`config.mk`:
```
export PLATFORM = asap7
export DESIGN_NAME = spi_ram_master_flat
export DESIGN_NICKNAME = d
export VERILOG_FILES = /design/src/rtl/spi_ram_master_if.sv /design/src/rtl/spi_ram_master.sv /design/src/flat_wrapper.sv
export SDC_FILE = /design/constraint.sdc
export NUM_CORES = 1
export LEC_CHECK = 0
export ABC_AREA = 0
export ABC_CLOCK_PERIOD_IN_PS = 325
export BUFFER_PORTS_ARGS = -buffer_cell BUFx2_ASAP7_75t_R
export CAP_MARGIN = 20
export CORE_MARGIN = 1
export CORE_UTILIZATION = 59
export CORNER = TC
export DETAILED_ROUTE_END_ITERATION = 6
export PLACE_DENSITY = 0.82
export SYNTH_ARGS = -nofsm -noshare
export SYNTH_HDL_FRONTEND = slang
export SYNTH_SLANG_ARGS = --single-unit
```
`constraint.sdc`:
```
# times in ps, capacitances in fF
create_clock -name clk -period 325 [get_ports clk]
set_clock_uncertainty 15 [all_clocks]
set_input_delay 32.5 -clock clk [delete_from_list [all_inputs] [get_ports clk]]
set_output_delay 32.5 -clock clk [all_outputs]
set_load 2 [all_outputs]
```
`src/rtl/spi_ram_master_if.sv`:
```
// Host-side request/response bundle for spi_ram_master.
// master modport: host that issues commands; slave modport: the SPI master block.
interface spi_ram_master_if;
  logic       cmd_valid;
  logic       cmd_ready;
  logic [1:0] cmd_op;
  logic [7:0] cmd_data;
  logic       rsp_valid;
  logic [7:0] rsp_data;
  logic       cmd_err;
  logic       busy;

  modport master (
    output cmd_valid, cmd_op, cmd_data,
    input  cmd_ready, rsp_valid, rsp_data, cmd_err, busy
  );

  modport slave (
    input  cmd_valid, cmd_op, cmd_data,
    output cmd_ready, rsp_valid, rsp_data, cmd_err, busy
  );
endinterface

```
`src/rtl/spi_ram_master.sv`:
```
// SPI master for the 10-bit command protocol of the SPI-slave/RAM subsystem.
// Frame: one start cycle carrying op[1], then {op,data} MSB first; read-data
// frames then wait RD_WAIT cycles and capture 8 MISO bits MSB first.
module spi_ram_master #(
  parameter int unsigned RD_WAIT  = 2,
  parameter int unsigned IDLE_GAP = 1
) (
  input  logic               clk,
  input  logic               rst_n,
  spi_ram_master_if.slave    host,
  output logic               SS_n,
  output logic               MOSI,
  input  logic               MISO
);

  typedef enum logic [2:0] {
    ST_IDLE,
    ST_START,
    ST_SHIFT,
    ST_WAIT,
    ST_CAPTURE,
    ST_GAP
  } state_t;

  localparam logic [3:0] WAIT_LAST = 4'(RD_WAIT - 1);
  localparam logic [3:0] GAP_LAST  = 4'(IDLE_GAP - 1);

  state_t     state;
  logic [9:0] frame;
  logic [3:0] cnt;
  logic [6:0] cap;
  logic       is_read;
  logic       rd_pending;

  // Frame sequencer; every output is a register updated on the state transition.
  always_ff @(posedge clk or negedge rst_n) begin
    if (!rst_n) begin
      state          <= ST_IDLE;
      frame          <= '0;
      cnt            <= '0;
      cap            <= '0;
      is_read        <= 1'b0;
      rd_pending     <= 1'b0;
      SS_n           <= 1'b1;
      MOSI           <= 1'b0;
      host.cmd_ready <= 1'b1;
      host.busy      <= 1'b0;
      host.rsp_valid <= 1'b0;
      host.rsp_data  <= '0;
      host.cmd_err   <= 1'b0;
    end else begin
      host.rsp_valid <= 1'b0;
      host.cmd_err   <= 1'b0;
      case (state)
        ST_IDLE: begin
          // cmd_ready is high throughout IDLE, so cmd_valid alone is an accept.
          if (host.cmd_valid) begin
            if (host.cmd_op == 2'b11 && !rd_pending) begin
              host.cmd_err <= 1'b1;
            end else begin
              frame          <= {host.cmd_op, (host.cmd_op == 2'b11) ? 8'h00 : host.cmd_data};
              is_read        <= (host.cmd_op == 2'b11);
              if (host.cmd_op == 2'b10) rd_pending <= 1'b1;
              state          <= ST_START;
              SS_n           <= 1'b0;
              MOSI           <= host.cmd_op[1];
              host.cmd_ready <= 1'b0;
              host.busy      <= 1'b1;
            end
          end
        end
        ST_START: begin
          MOSI  <= frame[9];
          frame <= {frame[8:0], 1'b0};
          cnt   <= '0;
          state <= ST_SHIFT;
        end
        ST_SHIFT: begin
          if (cnt == 4'd9) begin
            MOSI <= 1'b0;
            cnt  <= '0;
            if (is_read) begin
              state <= ST_WAIT;
            end else begin
              state <= ST_GAP;
              SS_n  <= 1'b1;
            end
          end else begin
            MOSI  <= frame[9];
            frame <= {frame[8:0], 1'b0};
            cnt   <= cnt + 4'd1;
          end
        end
        ST_WAIT: begin
          if (cnt == WAIT_LAST) begin
            cnt   <= '0;
            state <= ST_CAPTURE;
          end else begin
            cnt <= cnt + 4'd1;
          end
        end
        ST_CAPTURE: begin
          cap <= {cap[5:0], MISO};
          if (cnt == 4'd7) begin
            host.rsp_data  <= {cap, MISO};
            host.rsp_valid <= 1'b1;
            rd_pending     <= 1'b0;
            cnt            <= '0;
            state          <= ST_GAP;
            SS_n           <= 1'b1;
          end else begin
            cnt <= cnt + 4'd1;
          end
        end
        ST_GAP: begin
          if (cnt == GAP_LAST) begin
            cnt            <= '0;
            state          <= ST_IDLE;
            host.cmd_ready <= 1'b1;
            host.busy      <= 1'b0;
          end else begin
            cnt <= cnt + 4'd1;
          end
        end
        default: begin
          state          <= ST_IDLE;
          SS_n           <= 1'b1;
          MOSI           <= 1'b0;
          host.cmd_ready <= 1'b1;
          host.busy      <= 1'b0;
        end
      endcase
    end
  end

endmodule
```
`src/flat_wrapper.sv`:
```
// flat-port wrapper written by rule: the top's interface ports become plain ports
module spi_ram_master_flat 
#(
  parameter int unsigned RD_WAIT  = 2,
  parameter int unsigned IDLE_GAP = 1
)
  (clk, rst_n, SS_n, MOSI, MISO, host_cmd_valid, host_cmd_op, host_cmd_data, host_cmd_ready, host_rsp_valid, host_rsp_data, host_cmd_err, host_busy);
  spi_ram_master_if host_i ();
  input  logic clk;
  input  logic rst_n;
  output logic SS_n;
  output logic MOSI;
  input  logic MISO;
  input wire logic [$bits(host_i.cmd_valid)-1:0] host_cmd_valid;
  input wire logic [$bits(host_i.cmd_op)-1:0] host_cmd_op;
  input wire logic [$bits(host_i.cmd_data)-1:0] host_cmd_data;
  output wire logic [$bits(host_i.cmd_ready)-1:0] host_cmd_ready;
  output wire logic [$bits(host_i.rsp_valid)-1:0] host_rsp_valid;
  output wire logic [$bits(host_i.rsp_data)-1:0] host_rsp_data;
  output wire logic [$bits(host_i.cmd_err)-1:0] host_cmd_err;
  output wire logic [$bits(host_i.busy)-1:0] host_busy;
  assign host_i.cmd_valid = host_cmd_valid;
  assign host_i.cmd_op = host_cmd_op;
  assign host_i.cmd_data = host_cmd_data;
  assign host_cmd_ready = host_i.cmd_ready;
  assign host_rsp_valid = host_i.rsp_valid;
  assign host_rsp_data = host_i.rsp_data;
  assign host_cmd_err = host_i.cmd_err;
  assign host_busy = host_i.busy;
  spi_ram_master #(.RD_WAIT(RD_WAIT), .IDLE_GAP(IDLE_GAP)) u_core (.clk(clk), .rst_n(rst_n), .host(host_i), .SS_n(SS_n), .MOSI(MOSI), .MISO(MISO));
endmodule
```
`asap7_excerpts/config.mk`:
```
# From asap7/config.mk (excerpt)
# A value set with ?= is a default, which the design's own settings replace.
export DONT_USE_CELLS          = *x1p*_ASAP7* *xp*_ASAP7*
export DONT_USE_CELLS          += SDF* ICG*
export MIN_ROUTING_LAYER       ?= M2
export MIN_CLK_ROUTING_LAYER   ?= M4
export MAX_ROUTING_LAYER       ?= M7
```
`asap7_excerpts/tech.lef`:
```
# From asap7/lef/asap7_tech_1x_201209.lef (excerpt)
LAYER M2
  TYPE ROUTING ;
  DIRECTION HORIZONTAL ;
  WIDTH 0.018 ;
  PITCH 0.045 0.036 ;
END M2
LAYER M3
  TYPE ROUTING ;
  DIRECTION VERTICAL ;
  PITCH 0.036 ;
  WIDTH 0.018 ;
END M3
LAYER M4
  TYPE ROUTING ;
  DIRECTION HORIZONTAL ;
  PITCH 0.048 ;
  WIDTH 0.024 ;
END M4
LAYER M5
  TYPE ROUTING ;
  DIRECTION VERTICAL ;
  PITCH 0.048 ;
  WIDTH 0.024 ;
END M5
LAYER M6
  TYPE ROUTING ;
  DIRECTION HORIZONTAL ;
  PITCH 0.064 ;
  WIDTH 0.032 ;
END M6
LAYER M7
  TYPE ROUTING ;
  DIRECTION VERTICAL ;
  PITCH 0.064 ;
  WIDTH 0.032 ;
  TYPE ROUTING ;
  DIRECTION VERTICAL ;
END M7
# From asap7/lef/asap7sc7p5t_28_R_1x_220121a.lef (excerpt)
SITE asap7sc7p5t
  CLASS CORE ;
  SIZE 0.054 BY 0.270 ;
END asap7sc7p5t
```
`asap7_excerpts/setRC.tcl`:
```
# From asap7/setRC.tcl (excerpt)
# Resistance in kohm and capacitance in fF, per um of wire. Final timing uses extracted values instead.
set_layer_rc -layer M2 -resistance 4.62311E-02 -capacitance 1.84542E-01
set_layer_rc -layer M3 -resistance 3.63251E-02 -capacitance 1.53955E-01
set_layer_rc -layer M4 -resistance 2.03083E-02 -capacitance 1.89434E-01
set_layer_rc -layer M5 -resistance 1.93005E-02 -capacitance 1.71593E-01
set_layer_rc -layer M6 -resistance 1.18619E-02 -capacitance 1.76146E-01
set_layer_rc -layer M7 -resistance 1.25311E-02 -capacitance 1.47030E-01
set_wire_rc -signal -resistance 3.23151E-02 -capacitance 1.73323E-01
set_wire_rc -clock -resistance 5.13971E-02 -capacitance 1.44549E-01
```
`asap7_excerpts/cells.lib`:
```
/* Excerpt of the cell library that the flow read, with its values unchanged. Cells: for some kinds
   of gate, the type with the most instances after synthesis (run 1). Some cells of the worst setup
   path after layout (run 1) are included. Delay tables are given for some arcs of that path, cut to
   the rows and columns near its slews and loads. Further tables are examples, with their first few
   index points only. All files have the units and conditions of the first. Everything else is left
   out. */
/* asap7/lib/NLDM/asap7sc7p5t_AO_RVT_TT_nldm_211120.lib.gz */
library (asap7sc7p5t_AO_RVT_TT_nldm_211120) {
  delay_model : table_lookup;
  capacitive_load_unit (1,ff);
  leakage_power_unit : "1pW";
  time_unit : "1ps";
  voltage_unit : "1V";
  nom_temperature : 25;
  nom_voltage : 0.7;
  operating_conditions (PVT_0P7V_25C) {
    process : 1;
    temperature : 25;
    voltage : 0.7;
  }
  lu_table_template (delay_template_7x7_x1) {
    variable_1 : input_net_transition;
    variable_2 : total_output_net_capacitance;
  }
  cell (AOI21x1_ASAP7_75t_R) {
    area : 0.11664;
    pin (Y) {
      direction : output;
      function : "(!A1 * !B) + (!A2 * !B)";
      max_capacitance : 23.04;
      timing () {
        related_pin : "A1";
        timing_sense : negative_unate;
        timing_type : combinational;
        cell_fall (delay_template_7x7_x1) {
          index_1 ("40, 80, 160");
          index_2 ("5.76, 11.52, 23.04");
          values ( \
            "34.2292, 50.5157, 82.9706", \
            "45.0458, 64.0724, 96.4819", \
            "59.5936, 84.6131, 123.871" \
          );
        }
      }
    }
    pin (A1) {
      direction : input;
      capacitance : 1.11252;
    }
    pin (A2) {
      direction : input;
      capacitance : 0.963289;
    }
    pin (B) {
      direction : input;
      capacitance : 1.13437;
    }
  }
}
/* asap7/lib/NLDM/asap7sc7p5t_INVBUF_RVT_TT_nldm_220122.lib.gz */
library (asap7sc7p5t_INVBUF_RVT_TT_nldm_211120) {
  lu_table_template (delay_template_7x7_x1) {
    variable_1 : input_net_transition;
    variable_2 : total_output_net_capacitance;
  }
  cell (INVx1_ASAP7_75t_R) {
    area : 0.04374;
    leakage_power () {
      value : 51.1588;
    }
    pin (Y) {
      direction : output;
      function : "!A";
      max_capacitance : 46.08;
    }
    pin (A) {
      direction : input;
      capacitance : 0.619928;
    }
  }
  cell (INVx2_ASAP7_75t_R) {
    area : 0.05832;
    pin (Y) {
      direction : output;
      function : "!A";
      max_capacitance : 92.16;
      timing () {
        related_pin : "A";
        timing_sense : negative_unate;
        timing_type : combinational;
        cell_rise (delay_template_7x7_x1) {
          index_1 ("20, 40, 80, 160");
          index_2 ("1.44, 2.88");
          values ( \
            "11.0707, 14.8192", \
            "14.8689, 20.0835", \
            "20.0249, 27.2426", \
            "27.0267, 36.9854" \
          );
        }
      }
    }
    pin (A) {
      direction : input;
      capacitance : 1.19281;
    }
  }
}
/* asap7/lib/NLDM/asap7sc7p5t_OA_RVT_TT_nldm_211120.lib.gz */
library (asap7sc7p5t_OA_RVT_TT_nldm_211120) {
  lu_table_template (delay_template_7x7_x1) {
    variable_1 : input_net_transition;
    variable_2 : total_output_net_capacitance;
  }
  power_lut_template (power_template_7x7_x1) {
    variable_1 : input_transition_time;
    variable_2 : total_output_net_capacitance;
  }
  cell (OA21x2_ASAP7_75t_R) {
    area : 0.10206;
    leakage_power () {
      value : 177.822;
    }
    pin (Y) {
      direction : output;
      function : "(A1 * B) + (A2 * B)";
      max_capacitance : 92.16;
      timing () {
        related_pin : "A1";
        timing_sense : positive_unate;
        timing_type : combinational;
        cell_fall (delay_template_7x7_x1) {
          index_1 ("20, 40, 80");
          index_2 ("1.44, 2.88, 5.76");
          values ( \
            "27.6404, 31.1131, 36.8611", \
            "32.2388, 35.7356, 41.5246", \
            "39.1001, 42.8197, 48.804" \
          );
        }
      }
      internal_power () {
        related_pin : "B";
        when : "(!A1 * A2)";
        rise_power (power_template_7x7_x1) {
          index_1 ("5, 10");
          index_2 ("1.44, 2.88");
          values ( \
            "0.171632, 0.179926", \
            "0.167973, 0.176017" \
          );
        }
      }
    }
    pin (A1) {
      direction : input;
      capacitance : 0.554684;
    }
    pin (A2) {
      direction : input;
      capacitance : 0.584891;
    }
    pin (B) {
      direction : input;
      capacitance : 0.572654;
    }
  }
}
/* asap7/lib/NLDM/asap7sc7p5t_SEQ_RVT_TT_nldm_220123.lib */
library (asap7sc7p5t_SEQ_RVT_TT_nldm_220123) {
  lu_table_template (delay_template_7x7) {
    variable_1 : input_net_transition;
    variable_2 : total_output_net_capacitance;
  }
  power_lut_template (passive_power_template_7x1) {
    variable_1 : input_transition_time;
  }
  cell (DFFASRHQNx1_ASAP7_75t_R) {
    area : 0.37908;
    leakage_power () {
      value : 288.555;
    }
    pin (QN) {
      direction : output;
      function : "IQN";
      max_capacitance : 46.08;
      timing () {
        related_pin : "CLK";
        timing_sense : non_unate;
        timing_type : rising_edge;
        cell_fall (delay_template_7x7) {
          index_1 ("10, 20, 40");
          index_2 ("2.88, 5.76, 11.52, 23.04");
          values ( \
            "68.9454, 82.3745, 103.994, 142.767", \
            "72.3062, 85.7377, 107.359, 146.133", \
            "77.9739, 91.4094, 113.046, 151.79" \
          );
        }
      }
    }
    pin (CLK) {
      direction : input;
      capacitance : 0.462899;
      internal_power () {
        when : "(!D * !RESETN * !SETN * !QN)";
        rise_power (passive_power_template_7x1) {
          index_1 ("5, 10");
          values ( \
            "0.267014, 0.264108" \
          );
        }
      }
    }
    pin (D) {
      direction : input;
      capacitance : 0.561679;
    }
    pin (RESETN) {
      direction : input;
      capacitance : 0.73979;
    }
    pin (SETN) {
      direction : input;
      capacitance : 1.07945;
    }
    ff (IQN,IQNN) {
      clear : "!SETN";
      clocked_on : "CLK";
      next_state : "!D";
      preset : "!RESETN";
    }
  }
}
/* asap7/lib/NLDM/asap7sc7p5t_SIMPLE_RVT_TT_nldm_211120.lib.gz */
library (asap7sc7p5t_SIMPLE_RVT_TT_nldm_211120) {
  lu_table_template (delay_template_7x7_x1) {
    variable_1 : input_net_transition;
    variable_2 : total_output_net_capacitance;
  }
  cell (AND3x1_ASAP7_75t_R) {
    area : 0.08748;
    pin (Y) {
      direction : output;
      function : "(A * B * C)";
      max_capacitance : 46.08;
      timing () {
        related_pin : "C";
        timing_sense : positive_unate;
        timing_type : combinational;
        cell_rise (delay_template_7x7_x1) {
          index_1 ("20, 40");
          index_2 ("11.52, 23.04");
          values ( \
            "70.8849, 116.319", \
            "74.0579, 119.489" \
          );
        }
      }
    }
    pin (A) {
      direction : input;
      capacitance : 0.589755;
    }
    pin (B) {
      direction : input;
      capacitance : 0.553015;
    }
    pin (C) {
      direction : input;
      capacitance : 0.55229;
    }
  }
}
```
* Word-level counts from Yosys, hierarchy flattened
Cells that the tools add are included.
Word-level totals: logic and storage cells 99, flip-flop bits (word level) 40
Operators by class: eq/ne operators 19, add/sub/neg operators 1, bitwise logic cells 4, muxes and demuxes 44, reductions and logical operators 18
Operators by type and width (count):
- 2-to-1 mux 10 bit | 3
- case mux 10 bit (3 select lines) | 1
- 2-to-1 mux 1 bit | 21
- 2-to-1 mux 3 bit | 7
- case mux 4 bit (5 select lines) | 1
- case mux 3 bit (6 select lines) | 1
- 2-to-1 mux 4 bit | 4
- AND reduction 6 bit | 2
- != test 2 x 1 -> 1 bit (second input constant) | 5
- 2-to-1 mux 8 bit | 1
- != test 2 bit (second input constant) | 4
- case mux 1 bit (4 select lines) | 2
- AND reduction 4 bit | 2
- == test 3 x 2 -> 1 bit (second input constant) | 2
- == test 3 bit (second input constant) | 2
- case mux 1 bit (3 select lines) | 2
- AND reduction 3 bit | 2
- OR reduction 3 bit | 2
- AND reduction 5 bit | 1
- nonzero test 5 bit | 1
- adder 4 x 1 -> 4 bit (second input constant) | 1
- == test 2 bit (second input constant) | 2
- == test 4 x 1 -> 1 bit (second input constant) | 1
- == test 4 x 3 -> 1 bit (second input constant) | 1
- 12 further kinds | 15

* Depth between registers and ports, before layout
Gate-level depths: netlist (run 1).
word-level depth 5, gate-level depth with buffers 6, depth with buffers taken out 4

* Least setup slack after synthesis (run 1)
No wires, ideal clock.
kind register to register, start point reg u_core.state[1], end point reg u_core.frame[0], clock period less this slack 257.0 ps, path buffers 1, arrival 223.0 ps, setup slack 68.0 ps, data required time 291.0 ps, stages on the path, launching flop included 6, cells stage by stage DFFASRHQNx1 INVx2 AND3x1 BUFx2 AO211x2 OA21x2
On the way: word-level cells in the longest chain between the ends 3, elaborated cells between the ends (all ways) 9, those cells by class 5 x eq/ne; 1 x mux; 3 x reduce/logical
RTL lines:
- start: declaration | line spi_ram_master.sv:28 | state_t state;
- start signal: assignment | line spi_ram_master.sv:38 | state <= ST_IDLE;
- start signal: assignment | line spi_ram_master.sv:64 | state <= ST_START;
- start signal: assignment | line spi_ram_master.sv:76 | state <= ST_SHIFT;
- == test 3 x 2 -> 1 bit (tied with other cells) | line spi_ram_master.sv:54 | case (state)
- != test 2 bit (no line) or nonzero test 3 bit (tied branches)
- AND reduction 4 bit (no line)
- end signal: assignment | line spi_ram_master.sv:61 | frame <= {host.cmd_op, (host.cmd_op == 2'b11) ? 8'h00 : host.cmd_data};
- end signal: assignment | line spi_ram_master.sv:74 | frame <= {frame[8:0], 1'b0};
- end signal: assignment | line spi_ram_master.sv:90 | frame <= {frame[8:0], 1'b0};
- end: declaration | line spi_ram_master.sv:29 | logic [9:0] frame;
Parallel ways exist; a longest one is shown, timed or not. A chain may end at the register's enable or synchronous reset.

* Final worst setup path (run 1)
start point reg u_core.state[1], end point reg u_core.frame[5]
The elaborated chain is that of the path after synthesis.

* Use of the excerpt's cells after synthesis (run 1)
Cells by type:
- DFFASRHQNx1 | count 40, total area 15.163 sq um
- INVx1 | count 35, total area 1.531 sq um
- OA21x2 | count 19, total area 1.939 sq um
- AOI21x1 | count 16, total area 1.866 sq um
- AND3x1 | count 9, total area 0.787 sq um
- INVx2 | count 1, total area 0.058 sq um
- types not in the excerpt (29) | count 123, total area 14.259 sq um
- all cells | count 243, total area 35.604 sq um

* Worst setup path after layout (run 1), arc by arc
With extracted wires. A load is pins plus wire; the timer also models wire resistance, so a delay can differ from the table's value at that load.
Start of the path: kind register to register, launch clock arrival 53.2 ps
Arc by arc:
- DFFASRHQNx1 | timing arc CLK to QN, edge in and out rise to fall, input wire delay 0.0 ps, input slew 35.3 ps, load capacitance 7.26 fF, cell delay 95.5 ps, output arrival 148.7 ps
- INVx2 | timing arc A to Y, edge in and out fall to rise, input wire delay 0.4 ps, input slew 68.3 ps, load capacitance 2.64 fF, cell delay 23.9 ps, output arrival 173.0 ps
- AND3x1 | timing arc C to Y, edge in and out rise to rise, input wire delay 0.2 ps, input slew 28.0 ps, load capacitance 12.09 fF, cell delay 73.3 ps, output arrival 246.4 ps
- AOI21x1 | timing arc A1 to Y, edge in and out rise to fall, input wire delay 0.9 ps, input slew 116.6 ps, load capacitance 7.17 fF, cell delay 56.5 ps, output arrival 303.8 ps
- OA21x2 | timing arc A1 to Y, edge in and out fall to fall, input wire delay 1.2 ps, input slew 72.4 ps, load capacitance 0.74 fF, cell delay 36.0 ps, output arrival 341.1 ps
End of the path: arrival 341.1 ps, data required time 362.0 ps, setup slack 20.9 ps

==> summary.txt, run 1 <==
Floorplan
  – Die Y: around 10 um
  – Ports: 28
  – Core box area: 58.38 um^2
  – Die width: 9.768 um
  – Rows: 28
  – Initial core utilization: 0.6099
  – DIE AREA: roughly 95 um^2

Worst setup path
  – Slowest CP cell: DFFASRHQNx1
  – Critical path fanouts, max: 11
  – Data arrival, critical path: 341 ps
  – WS Path Type: flop to flop
  – CP endpoint kind: flop
  – CP peak stage delay: 96 ps
  – CP cell instances: INVx2 -> AND3x1 -> AOI21x1 -> OA21x2
  – CP required: roughly 360 ps
  – Worst setup path start: u_core.state[1]
  – Reg2Reg Launch Point: u_core.state[1]
  – Critical path launch point type: flop
  – Crit-path leading delay family: flip-flops
  – CP bufs+invs: 1

Routing
  – Detail Route Antenna Nets: 0
  – Vias per std cell: 6.560
  – Total Wirelength: approximately 660 um
  – First-pass DRT Iterations: 4
  – 1st-iter DRT viols: 70
  – Final routed wire length divided by cell count: 1.719 um
  – DR vias: 2519
  – Residual DRC count: 0

Finish
  – Antenna cells: 0
  – Share of cells above drive strength 1: 0.3902
  – Synth-to-Final Area Change: 18.55%
  – Final #Nets: 342

Yosys
  – Mapped Area: 35.60 um^2
  – Top-area cell type share of the netlist area: 0.4259
  – Syn_area_per_cell: 0.1465 um^2
  – Asr flop ratio synth: 1.000
  – YS warnings: 1
  – Synthesized instance count: 243
  – Most used DFF post-synth: DFFASRHQNx1
  – Area leader, netlist: DFFASRHQNx1
  – Most frequent cell after synthesis: DFFASRHQNx1
  – Unique cell type count in the Yosys netlist: 35
  – Ranking of synthesized cells by area: DFFASRHQNx1 43%, AO211x2 7.2%, OA21x2 5.4%
  – Synthesized flop and latch total: 40
  – Seq/Total Area, Yosys: 0.4259
  – Commonest cells post-synth: 40 x DFFASRHQNx1, 35 x INVx1, 19 x OA21x2, 17 x AND2x2, 16 x AOI21x1

Run status
  – Run status: finished, final reports clean

GRT
  – Largest net degree at the start of global routing: 25
  – Grt total ovfl: 0
  – Vias in the first global route: 2384
  – Gr usage total: 0.08981
  – First-pass GRT wire length: ~1100 um

Power and ir drop
  – Peak VDD IR: just over 5000 uV
  – Static Leak: between 20 and 30 nW
  – Pwr per Cell Area: around 20000 nW/um^2

Timing
  – Maximum operating frequency: between 3000 and 4000 MHz
  – Max-slew violation count: 0
  – Worst Max-Slew Pin Slew: 116.8 ps
  – RSZ-0062 raised after global routing: false
  – Worst slew margin: 0.6351
  – Setup_tns: 0 ps
  – Fin crit share: 0.9357
  – Final setup viols: 0
  – Final hold violations: 0
  – Final worst slack: 20.89 ps
  – Fin crit period: 304.1 ps

Clocking
  – Clock transition at the registers of the reported paths: between 30 and 40 ps
  – Max Root-Sink Buffers: 2
  – Max H-tree Level: 2
  – Setup Buffers After CTS: 0
  – Root buffer cell: BUFx2
  – CTS tree: built
  – CTS Buf Count: 5
  – Clock Latency Late Sink: 55 ps
  – Post-cts resize count: 0
  – Clock Sinks: 40

Placed design
  – Pre-CTS setup slack: approximately 29 ps
  – PortBufs: 27
  – RePlAce Congestion: 0.5186
  – DP HPWL: 495.6 um

Worst hold path
  – Worst min path class: primary input to async pin

Job
  – Max-Cap Viols: 0
-- placed cells by master (no fill, tap or decap) --
| master | Yosys | layout |
|---|---|---|
| BUFx2 | 5 | 43 |
| DFFASRHQNx1 | 40 | 40 |
| TIEHIx1 | 1 | 40 |
| INVx1 | 35 | 35 |
| OA21x2 | 19 | 19 |
| AND2x2 | 17 | 17 |
| AOI21x1 | 16 | 16 |
| BUFx3 | 5 | 14 |
| AO21x1 | 13 | 13 |
| AO211x2 | 11 | 11 |
| NAND2x1 | 9 | 9 |
| AND3x1 | 9 | 9 |
| AO22x1 | 8 | 8 |
| NOR2x1 | 6 | 6 |
| OA211x2 | 6 | 6 |
| AND4x1 | 5 | 5 |
| OR2x2 | 5 | 5 |
| OAI21x1 | 5 | 5 |
| OR4x1 | 4 | 4 |
| AOI211x1 | 3 | 3 |
| OR3x1 | 2 | 2 |
| XOR2x2 | 2 | 2 |
| AOI22x1 | 2 | 2 |
| XNOR2x2 | 2 | 2 |
| INVx3 | 0 | 2 |
| INVx4 | 1 | 1 |
| INVx2 | 1 | 1 |
| AND4x2 | 1 | 1 |
| MAJx2 | 1 | 1 |
| NOR3x1 | 1 | 1 |
| AO221x1 | 1 | 1 |
| AO21x2 | 1 | 1 |
| NAND2x2 | 1 | 1 |
| OA22x2 | 1 | 1 |
| AO32x1 | 1 | 1 |
-- worst register-to-register path, stage by stage (launching register included) --
cell and delay (ps):
DFFASRHQNx1 96, INVx2 24, AND3x1 73, AOI21x1 57, OA21x2 37
-- sequential cells by signal, indices dropped and copies added (netlist names) --
register and flops:
u_core.host.rsp_data 8, u_core.host.rsp_valid 1, u_core.host.busy 1, u_core.MOSI 1
u_core.cap 7, u_core.is_read 1, u_core.cnt 4, u_core.host.cmd_err 1
u_core.rd_pending 1, u_core.SS_n 1, u_core.host.cmd_ready 1, u_core.frame 10
u_core.state 3
-- through the flow --
stage / cells / util / power (mW) / hold slack [ps] / cell area [um^2]
floorplan: 282 / - / 0.7206 / -9.168 / 37.31
global placement: 366 / 0.7005 / 0.7835 / 41.04 / 40.90
detailed placement: 366 / 0.7005 / 0.7926 / 41.34 / 40.90
CTS: 384 / 0.7230 / 0.8593 / 0.8933 / 42.21
global route: 384 / 0.7230 / 0.8941 / 2.476 / 42.21
finish: 384 / 0.7230 / 0.8609 / 1.727 / 42.21
-- layout make-up --
type / instances / area [um^2]
multi-input combinational: 152 / 17.48
fill: 314 / 16.17
sequential: 40 / 15.16
timing repair buffer: 52 / 3.995
tie: 40 / 1.750
inverter: 37 / 1.677
tap: 56 / 1.633
clock buffer: 5 / 0.3645
clock inverter: 2 / 0.1458
-- worst paths after layout --
path	slack (ps)	end	depth (start not counted)
max	21	u_core.frame[5]	4
min	2	u_core.SS_n	4
max reg2reg	21	u_core.frame[5]	4
min reg2reg	42	u_core.host.rsp_data[1]	1
max in group asynchronous	211	u_core.host.busy	5
min in group clk	5	u_core.host.cmd_err	3
-- repair_timing --
item                                    4_1_cts  5_1_grt
endpoints found under the setup margin        0        0
hold endpoints to repair                     32        0
hold buffers                                 11        0
-- kinds of logic after synthesis --
kind of cell	after synthesis	synth area share
flip-flops	40	0.4259
adder cells (fa/ha/maj)	1	0.003686
AO/OA/AOI/OAI	87	0.3137
AND/OR/NAND/NOR	60	0.1556
other	1	0.001229
buffers and inverters	50	0.08190
XOR/XNOR	4	0.01802
-- layer usage --
layer,GRT usage,vias up,wire (um)
M1,-,961,-
M2,0.2062,1362,223
M3,0.1861,170,338
M4,0.02137,26,77
M5,0.02402,0,20
M6,0,0,0
M7,0,-,0
-- power by group --
| part | leakage, nW | switching (mW) | internal [mW] | total [mW] |
|---|---|---|---|---|
| sequential | 6.87 | 0.0504 | 0.223 | 0.274 |
| clock | 0.495 | 0.0479 | 0.0184 | 0.0662 |
| combinational | 20.4 | 0.255 | 0.266 | 0.521 |
Power figures use the tool's default switching activity.
==> run 2, diff against run 1 <==
--- a/config.mk
+++ b/config.mk
@@ -9,11 +9,13 @@
 export ABC_CLOCK_PERIOD_IN_PS = 325
 export BUFFER_PORTS_ARGS = -buffer_cell BUFx2_ASAP7_75t_R
 export CAP_MARGIN = 20
+export CORE_ASPECT_RATIO = 0.7
 export CORE_MARGIN = 1
 export CORE_UTILIZATION = 59
 export CORNER = TC
 export DETAILED_ROUTE_END_ITERATION = 6
 export PLACE_DENSITY = 0.82
+export SLEW_MARGIN = 20
 export SYNTH_ARGS = -nofsm -noshare
 export SYNTH_HDL_FRONTEND = slang
 export SYNTH_SLANG_ARGS = --single-unit
==> run 2 against run 1 <==
Effect of this change: hold slack better by 2.1 ps; critical path type unchanged; worst setup slack got worse by 3.7 ps; clock power rose by 14%; die area rose by 0.51%; wire length is 0.91% lower; critical endpoint is now u_core.host.rsp_data[0]; non-clock buffer count down 6; combinational power down 4.2%; final area fell by 1.5%; highest routed layer unchanged; core utilization up 0.21 points; global-route usage shrank 0.093 points; total power fell by 0.43%; final cell count down 3.9%.
==> summary.txt, run 2 (synthesized netlist as in run 1, its figures left out) <==
Timing
  – Worst slew margin: 0.6707 (+0.03561)
  – Final setup viols: 0 (unchanged)
  – Setup_tns: 0 ps (unchanged)
  – RSZ-0062 raised after global routing: false
  – Maximum operating frequency: 3249 MHz (-1.2%)
  – Fin crit share: 0.9470 (+0.01125)
  – Fin crit period: 307.8 ps (+3.656 ps)
  – Worst Max-Slew Pin Slew: 105.4 ps (-11.40 ps)
  – Max-slew violation count: 0 (unchanged)
  – Final hold violations: 0 (unchanged)

Floorplan
  – DIE AREA: 95.90 um^2 (+0.51%)
  – Core box area: 57.34 um^2 (-1.8%)
  – Rows: 23 (-18%)
  – Die Y: 8.499 um (-13%)
  – Die width: 11.28 um (+16%)
  – Ports: 28 (unchanged)
  – Initial core utilization: 0.6209 (+0.01101)

Finish
  – Final #Nets: 336 (-1.8%)
  – Antenna cells: 0 (unchanged)
  – Regs by FF count: u_core.frame (10), u_core.host.rsp_data (8), u_core.cap (7)
  – Most common cell after layout, fill and taps aside: BUFx2
  – Synth-to-Final Area Change: 16.79%
  – Top reg by flops: u_core.frame
  – Max FFs per register: 10 (unchanged)
  – Most frequent cells in the layout: 44 x BUFx2, 40 x DFFASRHQNx1, 40 x TIEHIx1
  – Share of cells above drive strength 1: 0.3808 (-0.009439)
  – Core Util, Final: 0.7251 (+0.002119)
  – Fillers: 304 (-3.2%)

Clocking
  – Root buffer cell: BUFx2
  – Clock Sinks: 40 (unchanged)
  – Clock transition at the registers of the reported paths: 34 ps (-2 ps)
  – Setup Buffers After CTS: 0 (unchanged)
  – Post-cts resize count: 0 (unchanged)
  – Max H-tree Level: 2 (unchanged)
  – Clock Latency Late Sink: 53 ps (-2 ps)
  – Max Root-Sink Buffers: 2 (unchanged)
  – CTS tree: built
  – CTS Buf Count: 5 (unchanged)
  – Hold Buf Count CTS: 9 (-2)

Run status
  – Run status: finished, final reports clean

Routing
  – Residual DRC count: 0 (unchanged)
  – Vias per std cell: 6.824 (+4.0%)
  – First-pass DRT Iterations: 3 (-1)
  – DR vias: 2518 (-0.040%)
  – Total Wirelength: 654 um (-0.91%)
  – Final routed wire length divided by cell count: 1.772 um (+3.1%)
  – 1st-iter DRT viols: 89 (+27%)
  – Detail Route Antenna Nets: 0 (unchanged)

Power and ir drop
  – Pwr per Cell Area: 20620 nW/um^2 (+1.1%)
  – Comb pwr share: 0.582 (-0.023)
  – Total power: 0.8573 mW (-0.43%)
  – Pint: 0.5108 mW (+0.63%)
  – Peak VDD IR: 9618 uV (+86%)
  – Reg power frac: 0.330 (+0.012)
  – Sw Ratio: 0.4041 (-0.006235)
  – Clock share of power: 0.088 (+0.011)
  – Static Leak: 27.31 nW (-1.6%)
  – Psw: 0.3465 mW (-1.9%)

Worst setup path
  – Reg2Reg Launch Point: u_core.state[1]
  – Critical path launch point type: flop
  – Data arrival, critical path: 330 ps (-11 ps)
  – Levels on crit path: 4 (unchanged)
  – CP peak stage delay: 90 ps (-5 ps)
  – CP required: 347 ps (-15 ps)
  – Worst setup path start: u_core.state[1]
  – Slowest CP cell: DFFASRHQNx1
  – WS Path Type: flop to flop
  – Crit-path leading delay family: simple AND/OR/NAND/NOR gates
  – CP endpoint kind: flop
  – Critical path fanouts, max: 10 (-1)
  – CP bufs+invs: 1 (unchanged)
  – R2R depth: 4 (unchanged)
  – CP cell instances: NAND2x1 -> OR4x1 -> INVx4 -> AO21x2

Placed design
  – RePlAce Congestion: 0.5629 (+8.5%)
  – PortBufs: 27 (unchanged)
  – DP HPWL: 504 um (+1.7%)

GRT
  – Grt total ovfl: 0 (unchanged)
  – Vias in the first global route: 2251 (-5.6%)
  – Gr usage total: 0.08887 (-0.0009340)
  – Largest net degree at the start of global routing: 23 (-8.0%)
  – First-pass GRT wire length: 1066 um (-4.7%)

Job
  – Max-Cap Viols: 0 (unchanged)

Worst hold path
  – Worst min path class: primary input to async pin
run 2: final cells by class:
class                   count  area [um^2]  area share
tie cells                  40        1.750     0.04208
multi-input cells         152        17.48      0.4204
inverters                  37        1.677     0.04032
flip-flops and latches     40        15.16      0.3647
repair buffers             46        3.485     0.08380
well taps                  46        1.341     0.03226
clock buffers               8       0.6853     0.01648
run 2: through the flow:
| stage | instances | hold WS (ps) | setup WS, ps | cell area, um^2 |
|---|---|---|---|---|
| finish | 369 | 3.870 | 17.24 | 41.58 |
| global route | 369 | 5.134 | 11.25 | 41.58 |
| detailed placement | 351 | 44.42 | 28.02 | 40.17 |
| global placement | 351 | 43.79 | 33.88 | 40.17 |
| floorplan | 282 | -9.168 | 68.02 | 37.31 |
| CTS | 368 | 0.7476 | 23.03 | 41.51 |
run 2: worst reg2reg max path, stage by stage (launching register included):
cell	delay, ps
DFFASRHQNx1	90
NAND2x1	41
OR4x1	81
INVx4	36
AO21x2	30
run 2: power by group through the flow:
stage          clock, mW  sequential, mW  combinational [mW]
2_1_floorplan          0           0.266               0.455
3_3_place_gp           0           0.285               0.487
3_5_place_dp           0           0.287               0.493
4_1_cts           0.0766           0.283               0.497
5_1_grt           0.0809           0.286               0.520
6_report          0.0755           0.283               0.499
run 2: per-layer routing:
layer	GRT usage	routed length (um)	up-vias
M1	-	-	950
M2	0.2443	269	1350
M3	0.1490	273	194
M4	0.02351	91	24
M5	0.02131	21	0
M6	0	0	0
M7	0	0	-
run 2: final timing paths:
| path | to | slack, ps |
|---|---|---|
| max in group asynchronous | u_core.state[1] | 216 |
| hold / removal | u_core.cap[0] | 4 |
| setup reg to reg | u_core.host.rsp_data[0] | 17 |
| setup / recovery | u_core.host.rsp_data[0] | 17 |
| min in group clk | u_core.frame[0] | 12 |
| hold reg to reg | u_core.host.rsp_data[2] | 44 |
